## src/rtl/gate_sweep_pkg.sv

```systemverilog
// Shared types and constants for the two-input gate sweeper.
// Truth tables are indexed by vector index {b,a}.
package gate_sweep_pkg;

  typedef enum logic [1:0] {
    IDLE   = 2'd0,
    SETTLE = 2'd1,
    SAMPLE = 2'd2,
    DONE   = 2'd3
  } state_t;

  localparam int         VEC_COUNT  = 4;
  localparam logic [3:0] EXPECT_AND = 4'b1000;
  localparam logic [3:0] EXPECT_OR  = 4'b1110;
  localparam logic [3:0] EXPECT_XOR = 4'b0110;

  // A one-cycle settle still needs a 1-bit counter.
  function automatic int timer_width(input int n);
    return (n > 1) ? $clog2(n) : 1;
  endfunction

endpackage

```

## src/rtl/gate_sweeper_settle_timer.sv

```systemverilog
// Settle-time down-counter: loaded with SETTLE_CYCLES-1, counts to zero while enabled.
// expired flags terminal count so the FSM can move on to the sampling edge.
module settle_timer
  import gate_sweep_pkg::*;
#(
  parameter int SETTLE_CYCLES = 4
) (
  input  logic clk,
  input  logic reset,
  input  logic load,
  input  logic en,
  output logic expired
);

  localparam int            W        = timer_width(SETTLE_CYCLES);
  localparam logic [W-1:0]  LOAD_VAL = W'(SETTLE_CYCLES - 1);

  logic [W-1:0] count;

  always_ff @(posedge clk or posedge reset) begin
    if (reset) begin
      count <= '0;
    end else if (load) begin
      count <= LOAD_VAL;
    end else if (en && (count != '0)) begin
      count <= count - 1'b1;
    end
  end

  assign expired = (count == '0);

endmodule

```

## src/rtl/gate_sweeper.sv

```systemverilog
// Drives a two-input gate through all four input vectors, samples its output after
// a settle time and reports per-vector mismatches against an expected truth table.
//
// state  | meaning
// IDLE   | waiting for start, outputs at reset values
// SETTLE | vector idx driven, settle timer running
// SAMPLE | f compared with EXPECT[idx] on the leaving edge
// DONE   | results frozen, vector 3 held, waits for start
module gate_sweeper
  import gate_sweep_pkg::*;
#(
  parameter int         SETTLE_CYCLES = 4,
  parameter logic [3:0] EXPECT        = EXPECT_AND
) (
  input  logic       clk,
  input  logic       reset,
  input  logic       start,
  output logic       a,
  output logic       b,
  input  logic       f,
  output logic       busy,
  output logic       done,
  output logic       pass,
  output logic [3:0] err_mask,
  output logic [2:0] err_count
);

  state_t     state, state_nxt;
  logic [1:0] idx;
  logic       start_ok;
  logic       last_vec;
  logic       mismatch;
  logic       expired;
  logic       timer_load;
  logic       timer_en;
  logic       busy_nxt;
  logic       done_nxt;

  assign start_ok = start && ((state == IDLE) || (state == DONE));
  assign last_vec = (idx == 2'(VEC_COUNT - 1));
  assign mismatch = (f != EXPECT[idx]);

  settle_timer #(
    .SETTLE_CYCLES(SETTLE_CYCLES)
  ) u_settle_timer (
    .clk    (clk),
    .reset  (reset),
    .load   (timer_load),
    .en     (timer_en),
    .expired(expired)
  );

  always_ff @(posedge clk or posedge reset) begin
    if (reset) begin
      state <= IDLE;
    end else begin
      state <= state_nxt;
    end
  end

  always_comb begin
    state_nxt = state;
    case (state)
      IDLE:    if (start_ok) state_nxt = SETTLE;
      SETTLE:  if (expired) state_nxt = SAMPLE;
      SAMPLE:  state_nxt = last_vec ? DONE : SETTLE;
      DONE:    if (start_ok) state_nxt = SETTLE;
      default: state_nxt = IDLE;
    endcase
  end

  // Flag values are derived from the next state so busy/done leave a flop directly.
  always_comb begin
    busy_nxt   = (state_nxt == SETTLE) || (state_nxt == SAMPLE);
    done_nxt   = (state_nxt == DONE);
    timer_load = start_ok || ((state == SAMPLE) && !last_vec);
    timer_en   = (state == SETTLE);
  end

  always_ff @(posedge clk or posedge reset) begin
    if (reset) begin
      busy <= 1'b0;
      done <= 1'b0;
    end else begin
      busy <= busy_nxt;
      done <= done_nxt;
    end
  end

  always_ff @(posedge clk or posedge reset) begin
    if (reset) begin
      idx       <= '0;
      err_mask  <= '0;
      err_count <= '0;
    end else if (start_ok) begin
      idx       <= '0;
      err_mask  <= '0;
      err_count <= '0;
    end else if (state == SAMPLE) begin
      if (mismatch) begin
        err_mask[idx] <= 1'b1;
        err_count     <= err_count + 3'd1;
      end
      if (!last_vec) begin
        idx <= idx + 2'd1;
      end
    end
  end

  // The vector index register drives the gate inputs directly.
  assign a    = idx[0];
  assign b    = idx[1];
  assign pass = done && (err_count == 3'd0);

endmodule

```

## config.mk

```make
export PLATFORM = asap7
export DESIGN_NAME = gate_sweeper
export DESIGN_NICKNAME = d
export VERILOG_FILES = /design/src/rtl/gate_sweep_pkg.sv /design/src/rtl/gate_sweeper_settle_timer.sv /design/src/rtl/gate_sweeper.sv
export SDC_FILE = /design/constraint.sdc
export NUM_CORES = 1
export LEC_CHECK = 0
export BUFFER_PORTS_ARGS = -buffer_cell BUFx2_ASAP7_75t_R
export CAP_MARGIN = 10
export CORE_MARGIN = 0.75
export CORE_UTILIZATION = 54
export CORNER = BC
export DETAILED_ROUTE_END_ITERATION = 10
export PLACE_DENSITY = 0.85
export RECOVER_POWER = 100
export SLEW_MARGIN = 25
export SYNTH_ARGS = -nofsm -noshare
export SYNTH_HDL_FRONTEND = slang
export SYNTH_SLANG_ARGS = --single-unit
```

## constraint.sdc

```tcl
# times in ps, capacitances in fF
create_clock -name clk -period 213 [get_ports clk]
set_clock_uncertainty 5 [all_clocks]
set_input_delay 31.95 -clock clk [delete_from_list [all_inputs] [get_ports clk]]
set_output_delay 31.95 -clock clk [all_outputs]
set_load 10 [all_outputs]
```

### Word-level counts from Yosys, hierarchy flattened

Cells that the tools add are included.
Widths: inputs -> output; s select.

* register bits after elaboration: 15
* bits of input ports: 4
* output and inout bits: 12
* word-level logic and storage cells: 60

* $add $sub $neg: 3
* order comparisons: 2
* eq/ne operators: 9
* muxes and demuxes: 19
* bitwise operators: 1
* reduce and logical (&&, ||, !) cells: 19

Operators by type and width (count)
* $mux 2: 8
* $mux 4: 3
* $eq 2x2->1 const B: 5
* $mux 3: 3
* $reduce_bool 2->1: 4
* $pmux 2 s3: 1
* $logic_and 1x1->1: 5
* $eq 2x1->1 const B: 2
* $logic_not 2->1: 2
* $or 4x4->4: 1
* $reduce_and 2->1: 2
* $add 3x1->3 const B: 1
* $logic_not 3->1: 1
* $logic_or 1x1->1: 3
* $lt 2x3->1 const B: 1
* $add 2x1->2 const B: 1
* $bmux 1 s2: 1
* $demux 1 s2: 1
* $ge 2x1->1 const B: 1
* $mux 1: 2
* $ne 2x2->1 const B: 1
* $reduce_or 2->1: 1
* $sub 2x1->2 const B: 1
* $logic_not 1->1: 1
* $ne 1x1->1: 1

### Longest topological paths before layout

Gate-level depths: netlist (run 1).

* depth in word-level cells: 8
* gate-level depth with buffers: 5
* depth with buffers taken out: 4

### Modules after synthesis

Synthesis (run 1) repeated with hierarchy kept, for this count alone.

* cell total of the unflattened synthesis: 81
* area, all modules: 11.606 sq um

Modules (own cells, without submodules)
* gate_sweeper: times used 1, cells each 70, area each 10.002 sq um, seq. area each 4.928 sq um
* settle_timer: times used 1, cells each 11, area each 1.604 sq um, seq. area each 0.758 sq um

### Worst setup path before layout (run 1)

Ideal clock, no wire load.

* kind: register to register
* from: register idx[0]
* to: register err_mask[1]
* setup time: 14.8 ps
* data arrival time: 156.1 ps
* required time: 193.2 ps
* slack: 37.2 ps
* cell stages (with the launch flop): 5
* path buffers: 0
* period minus slack after synthesis: 175.8 ps
* path through: DFFASRHQNx1 > INVx1 > AND3x1 > AND3x1 > OA21x2

* longest elaborated chain between the ends: 8
* elaborated cells between the ends (all ways): 14
* those cells by class: order compare: 2; eq/ne: 1; mux: 7; bitwise: 1; reduce/logical: 3

Ends and longest elaborated chain
* from (decl): RTL line gate_sweeper.sv:29 `logic [1:0] idx;`
* from (signal assigned): RTL line gate_sweeper.sv:105 `idx <= idx + 2'd1;`
* $lt 2x3->1 (not written as such) / $ge 2x1->1 (equally long branches): RTL line gate_sweeper.sv:101 `err_mask[idx] <= 1'b1;`
* $logic_and 1x1->1 (not written as such): RTL line gate_sweeper.sv:101
* $mux 1 (not written as such): RTL line gate_sweeper.sv:101
* $demux 1 s2: RTL line gate_sweeper.sv:101
* $or 4x4->4 (no source line)
* $mux 4: RTL line gate_sweeper.sv:100 `if (mismatch) begin`
* $mux 4: RTL line gate_sweeper.sv:99 `end else if (state == SAMPLE) begin`
* $mux 4: RTL line gate_sweeper.sv:95 `end else if (start_ok) begin`
* to (signal assigned): RTL line gate_sweeper.sv:93 `err_mask <= '0;`
* to (signal assigned): RTL line gate_sweeper.sv:97 `err_mask <= '0;`
* to (signal, indexed assignment): RTL line gate_sweeper.sv:101
* to (decl): RTL line gate_sweeper.sv:24 `output logic [3:0] err_mask,`

Several ways; a longest one is shown, not always the timed one. The select of a mux whose other input is x is not followed.
A chain may end at the register's enable or synchronous reset.

### Final worst setup path (run 1)

* from: register state[1]
* to: register idx[0]

* longest elaborated chain between the ends: 5
* elaborated cells between the ends (all ways): 9
* those cells by class: eq/ne: 3; mux: 1; reduce/logical: 5

Ends and longest elaborated chain
* from (decl): RTL line gate_sweeper.sv:28 `state_t state, state_nxt;`
* from (signal assigned): RTL line gate_sweeper.sv:57 `state <= state_nxt;`
* $eq 2x2->1 / $logic_not 2->1 (equally long branches): RTL line gate_sweeper.sv:39 `assign start_ok = start && ((state == IDLE) || (state == DONE));`
* $logic_or 1x1->1: RTL line gate_sweeper.sv:39
* $logic_and 1x1->1: RTL line gate_sweeper.sv:39
* $ne 2x2->1 (no source line) / $reduce_bool 2->1 (equally long branches)
* $reduce_and 2->1 (no source line)

Several ways; a longest one is shown, not always the timed one.

==> results of run 1 <==
## cell families (layout without fill, tap and decap cells)
family | Yosys count | count (layout) | share of synthesized area
xor+xnor | 2 | 2 | 0.0284
buf+inv | 19 | 36 | 0.0915
simple gates | 23 | 23 | 0.189
compound gates | 19 | 19 | 0.184
flops | 15 | 15 | 0.503
other cells | 1 | 15 | 0.00387
## per-layer routing
metal,routed length (um),vias to the layer above,GRT usage,share of wire
M1,-,308,-,-
M5,6,0,0.0347,0.032
M6,0,0,0,0
M4,15,12,0.0274,0.081
M2,66,445,0.147,0.35
M3,98,44,0.145,0.53
M7,0,-,0,0
## power by group through the flow
stage                     sequential [mW]  combinational, mW  clock (mW)
after floorplan                     0.165              0.246           0
after global placement              0.176              0.266           0
after detailed placement            0.177              0.269           0
after CTS                           0.174              0.270      0.0592
after global routing                0.177              0.277      0.0623
final                               0.173              0.266      0.0589
## synthesized netlist by cell type (2+ instances only)
cell type    count
AND3x1           7
AO21x1           3
OA21x2           4
INVx1           15
NAND2x1          4
OA211x2          4
BUFx3            2
DFFASRHQNx1     15
OR3x1            4
OR4x1            2
OAI21x1          5
AND4x1           3
## registers in the layout, summed over array words and instances (netlist names)
signal	flops
idx	2
busy	1
u_settle_timer.count	2
err_count	3
done	1
err_mask	4
state	2
## cell type report
cell class	instances	area share
sequential	15	0.408
multi-input combinational	44	0.322
timing repair buffer	16	0.0847
tap	32	0.0669
inverter	16	0.0502
tie	15	0.0471
clock buffer	4	0.0209
## how the worst max path moves through the flow
stage          cells after the start                 endpoint                startpoint
6_report                           4       idx[0]$_DFFE_PP0P_        state[1]$_DFF_PP0_
5_1_grt                            4       idx[0]$_DFFE_PP0P_        state[1]$_DFF_PP0_
4_1_cts                            2                     pass  err_count[0]$_DFFE_PP0P_
3_5_place_dp                       4       idx[0]$_DFFE_PP0P_        state[1]$_DFF_PP0_
3_3_place_gp                       4       idx[0]$_DFFE_PP0P_        state[1]$_DFF_PP0_
2_1_floorplan                      4  err_mask[1]$_DFFE_PP0P_        idx[0]$_DFFE_PP0P_
==> summary.md, run 1 <==
| Metric | Value |
|---|---|
| CP cell instances | `INVx1, OA211x2, NOR2x1, AO21x2` |
| Setup ws final | `~32 ps` |
| Final Setup Violations | `0` |
| Arr. time, crit path | `197 ps` |
| Worst-case clock buffer depth | `2` |
| Peak VDD IR | `around 0.011 V` |
| Initial core utilization | `0.577` |
| Hold endpoint | `err_mask[3]$_DFFE_PP0P_` |
| Count of state elements after synthesis | `15` |
| Largest net degree at the start of global routing | `16` |
| Max FO, Critical Path | `8` |
| DR pass1 iterations | `2` |
| Post-CTS setup buffer count | `0` |
| Yosys synthesis warning count | `1` |
| GRT overflow | `0` |
| Share of flip-flops with an asynchronous set or reset | `1.00` |
| Combinational power share | `0.534` |
| Status | `completed` |
| Largest area contributor in the netlist | `DFFASRHQNx1` |
| CTS sink count | `15` |
| Chip Width | `just over 6 um` |
| Switch share | `0.489` |
| CP Capture Type | `flip-flop` |
| CP max-delay cell | `DFFASRHQNx1` |
| Vias in the first global route | `775` |
| Min-delay src | `start` |
| Post-synth cell types | `23` |
| Internal power | `between 0.2 and 0.3 mW` |
| Commonest non-fill, non-tap cells in the layout | `19 x BUFx2, 16 x INVx1, 15 x DFFASRHQNx1, 15 x TIEHIx1, 7 x AND3x1` |
| Port Buffers | `15` |
| Final HPWL DP | `between 100 and 150 um` |
| Slew @ Worst Pin | `between 80 and 90 ps` |
| Buf+Inv Stages, Crit Path | `1` |
| Clock share of power | `0.118` |
| First-pass GRT wire length | `roughly 320 um` |
| Register Area | `5.69 um^2` |
| Fmax | `roughly 5.5 GHz` |
| HP Class | `primary input to flip-flop` |
| NetSw | `roughly 0.24 mW` |
| Post-synthesis cell area | `11.3 um^2` |
| Max-slew violations | `0` |
| Area Overhead vs Synth | `23.2%` |
| Delay-heaviest family, CP | `flip-flops` |
| Die H | `around 6.1 um` |
| Clock slew at reported path FFs | `between 15 and 20 ps` |
| DR vias/cell | `around 5.7` |
| # hold bufs at CTS | `0` |
| Fillers | `102` |
| Final Cell Area | `~14 um^2` |
| Placed cell areas | `13.7 um^2` |
| P per Cell Area | `~36000 nW/um^2` |
| Most common cell after layout, fill and taps aside | `BUFx2` |
| Area of the multi-input gates | `roughly 4.5 um^2` |
| R2R cell count | `4` |
| Setup TNS | `0 ps` |
| WL per Instance | `around 1.3 um` |
| Origin of the critical flop-to-flop path | `state[1]$_DFF_PP0_` |
| Final period utilization | `0.850` |
| Reg2reg setup slack | `around 32 ps` |
| Post-synthesis average cell area | `around 0.14 um^2` |
| Cts bufs inserted | `3` |
| TritonCTS clock tree | `done` |
| Largest stage delay, worst path | `between 60 and 70 ps` |
| RSZ-0062 raised after global routing | `no` |
| Antenna Nets Post-Route | `0` |
| Total power | `0.498 mW` |
| Detailed Route WL | `approximately 190 um` |
| CORE AREA | `around 20 um^2` |
| Final hold vios | `0` |
| GRT Util Overall | `0.0717` |
| Nets | `between 100 and 150` |
| Seq/Total Area, Yosys | `0.503` |
| Min cycle time layout | `between 150 and 200 ps` |
| Setup WS pre-CTS | `~45 ps` |
| Crit Path Category | `flip-flop to flip-flop` |
| Max_cap viols | `0` |
| Diodes inserted | `0` |
| CTS-repair resized insts | `0` |
| Placed Instances | `roughly 140` |
| Post-route DRC violation count | `0` |
| Clock latency on the worst-skew pair | `32 ps` |
| Root Driver | `BUFx2` |
| DRT iter0 DRCs | `5` |
| FP Rows | `16` |
| Crit path required time | `229 ps` |
| H-tree depth | `1` |
| Instance count of the mapped netlist | `between 70 and 80` |
| Leak | `6.40 nW` |
| Die area | `approximately 37 um^2` |
| Startpoint Class | `flip-flop` |
| Max_slew headroom | `0.723` |
| Finished Layout Cells | `~140` |
| RR Endpoint | `idx[0]$_DFFE_PP0P_` |
| Predominant post-synthesis flop cell | `DFFASRHQNx1` |
| Final Util | `0.711` |
| Hold Crit Depth | `2` |
| Share of cells above drive strength 1 | `0.300` |
| Yosys top cell area share | `0.503` |
| RD Place Congestion | `slightly below 0.5` |
| Vias | `809` |
| Dominant cells by area after synthesis | `DFFASRHQNx1 50%, INVx1 5.8%, AND3x1 5.4%` |
| Top Ports | `16` |
| Part of the power in registers | `0.348` |
| Hold WS | `about 5.0 ps` |
Power figures use the tool's default switching activity.
==> run 2: changes to the inputs <==
clock period = 170 ps   (was 213 ps; I/O delays follow)
==> run 2 against run 1 <==
Against the previous run:
- via count rose by 3.2%
- wire length increased by 3.8%
- sequential share of layout area fell by 2.7 points
- fmax rose by 9.7%
- flip-flop and latch count unchanged
- combinational power grew 44%
- worst hold slack improved by 0.22 ps
- utilization up 5.1 points
==> summary.md, run 2 (synthesized netlist as in run 1, its figures left out) <==
| Metric | Value |
|---|---|
| Cts bufs inserted | `3 (unchanged)` |
| Peak VDD IR | `0.0148 V (was 0.0110 V)` |
| CP Capture Type | `flip-flop (unchanged)` |
| WL M3 | `101 um (was 98 um)` |
| First-pass GRT wire length | `324 um (was 321 um)` |
| Max_cap viols | `0 (unchanged)` |
| NetSw | `0.316 mW (was 0.244 mW)` |
| M4 Wirelength | `16 um (was 15 um)` |
| Final hold vios | `0 (unchanged)` |
| Final period utilization | `0.971 (was 0.850)` |
| GRT Util Overall | `0.0712 (was 0.0717)` |
| Nets | `124 (was 115)` |
| HP Class | `primary input to asynchronous set/reset pin (was primary input to flip-flop)` |
| Max FO, Critical Path | `6 (was 8)` |
| Diodes inserted | `0 (unchanged)` |
| Crit path required time | `186 ps (was 229 ps)` |
| Part of the power in registers | `0.292 (was 0.348)` |
| Largest net degree at the start of global routing | `16 (unchanged)` |
| Final HPWL DP | `147 um (was 146 um)` |
| Status | `completed (unchanged)` |
| Clock latency on the worst-skew pair | `32 ps (about the same)` |
| Die area | `36.9 um^2 (unchanged)` |
| Crit Path Category | `flip-flop to flip-flop (unchanged)` |
| Fmax | `6.06 GHz (was 5.53 GHz)` |
| WL per Instance | `1.28 um (was 1.31 um)` |
| Largest regs | `err_mask (4), err_count (3) (unchanged)` |
| Vias | `835 (was 809)` |
| Chip Width | `6.08 um (unchanged)` |
| Top reg by flops | `err_mask (unchanged)` |
| FP Rows | `16 (unchanged)` |
| Max_slew headroom | `0.726 (was 0.723)` |
| DR pass1 iterations | `3 (was 2)` |
| Flip-flop count of the largest register after layout | `4 (unchanged)` |
| Root Driver | `BUFx2 (unchanged)` |
| Startpoint Class | `flip-flop (unchanged)` |
| Most common cell after layout, fill and taps aside | `BUFx2 (unchanged)` |
| Final Setup Violations | `0 (unchanged)` |
| Setup ws final | `4.97 ps (was 32.0 ps)` |
| Post-route DRC violation count | `0 (unchanged)` |
| Top Ports | `16 (unchanged)` |
| Setup TNS | `0 ps (unchanged)` |
| Internal power | `0.375 mW (was 0.254 mW)` |
| P per Cell Area | `46300 nW/um^2 (was 35800 nW/um^2)` |
| Hold WS | `5.21 ps (was 4.99 ps)` |
| Switch share | `0.457 (was 0.489)` |
| Worst-case clock buffer depth | `2 (unchanged)` |
| DR vias/cell | `5.53 (was 5.70)` |
| Vias in the first global route | `777 (was 775)` |
| Max-slew violations | `0 (unchanged)` |
| Slew @ Worst Pin | `87.5 ps (was 88.7 ps)` |
| Port Buffers | `15 (unchanged)` |
| Share of cells above drive strength 1 | `0.370 (was 0.300)` |
| Commonest non-fill, non-tap cells in the layout | `20 x BUFx2, 15 x INVx1, 15 x DFFASRHQNx1, 15 x TIEHIx1, 8 x BUFx3 (was 19 x BUFx2, 16 x INVx1, 15 x DFFASRHQNx1, 15 x TIEHIx1, 7 x AND3x1)` |
| DRT iter0 DRCs | `12 (was 5)` |
| TritonCTS clock tree | `done (unchanged)` |
| Leak | `7.73 nW (was 6.40 nW)` |
| Antenna Nets Post-Route | `0 (unchanged)` |
| DRT M2 WL | `70 um (was 66 um)` |
| RSZ-0062 raised after global routing | `no (unchanged)` |
| Clock slew at reported path FFs | `20 ps (about the same)` |
| Combinational power share | `0.553 (was 0.534)` |
| CTS sink count | `15 (unchanged)` |
| Initial core utilization | `0.577 (unchanged)` |
| Detailed Route WL | `193 um (was 186 um)` |
| RD Place Congestion | `0.502 (was 0.496)` |
| Arr. time, crit path | `181 ps (was 197 ps)` |
| Clock share of power | `0.155 (was 0.118)` |
| Area Overhead vs Synth | `32.0% (was 23.2%)` |
| Min cycle time layout | `165 ps (was 181 ps)` |
| CORE AREA | `19.6 um^2 (unchanged)` |
| GRT overflow | `0 (unchanged)` |
| Setup WS pre-CTS | `14.7 ps (was 45.2 ps)` |
| H-tree depth | `1 (unchanged)` |
| Die H | `6.08 um (unchanged)` |
-- run 2: final timing paths --
| path | startpoint | endpoint | slack, ps | depth (start not counted) |
|---|---|---|---|---|
| setup / recovery | idx[1]$_DFFE_PP0P_ | err_count[2]$_DFFE_PP0P_ | 5 | 5 |
| hold reg to reg | err_mask[3]$_DFFE_PP0P_ | err_mask[3]$_DFFE_PP0P_ | 37 | 1 |
| hold / removal | reset | u_settle_timer.count[1]$_DFFE_PP0P_ | 5 | 2 |
| min in group clk | start | err_mask[3]$_DFFE_PP0P_ | 9 | 3 |
| setup reg to reg | idx[1]$_DFFE_PP0P_ | err_count[2]$_DFFE_PP0P_ | 5 | 5 |
| max in group asynchronous | reset | err_mask[1]$_DFFE_PP0P_ | 139 | 2 |
-- run 2: timing repair --
action / CTS / global route
gates resized for setup: 0 / 2
hold buffers: 1 / 0
endpoints found under the setup margin: 1 / 3
gates cloned: 0 / 0
setup buffers: 1 / 4
endpoints found under the hold margin: 1 / 0
-- run 2: layout make-up --
cell class / instances / area [um^2]
Sequential cell: 15 / 5.69
Inverter: 16 / 0.714
Fill cell: 102 / 4.67
Timing Repair Buffer: 25 / 1.94
Tie cell: 15 / 0.656
Clock buffer: 4 / 0.452
Tap cell: 32 / 0.933
Multi-Input combinational cell: 44 / 4.55
-- run 2: layer usage --
layer  track usage  part of all wire
M4          0.0227             0.083
M2           0.158              0.36
M5          0.0260             0.026
M3           0.144              0.52
M7               0                 0
M6               0                 0
-- run 2: stage by stage --
step	power (mW)	util	instances	cell area [um^2]
final	0.691	0.762	151	14.9
after global routing	0.713	0.762	151	14.9
after CTS	0.689	0.749	147	14.7
after detailed placement	0.576	0.717	141	14.1
after global placement	0.571	0.717	141	14.1
after floorplan	0.516	-	93	11.9
-- run 2: power by group through the flow --
stage	combinational (mW)	sequential [mW]	clock (mW)
2_1_floorplan	0.308	0.208	0
3_3_place_gp	0.361	0.210	0
3_5_place_dp	0.365	0.211	0
4_1_cts	0.378	0.204	0.107
5_1_grt	0.397	0.205	0.111
6_report	0.382	0.202	0.107
-- run 2: critical path, cell delays in order (launching register included) --
cell and delay, ps:
DFFASRHQNx1 48, BUFx2 18, OR2x2 18, XOR2x2 32
OR3x1 15, AND3x1 17
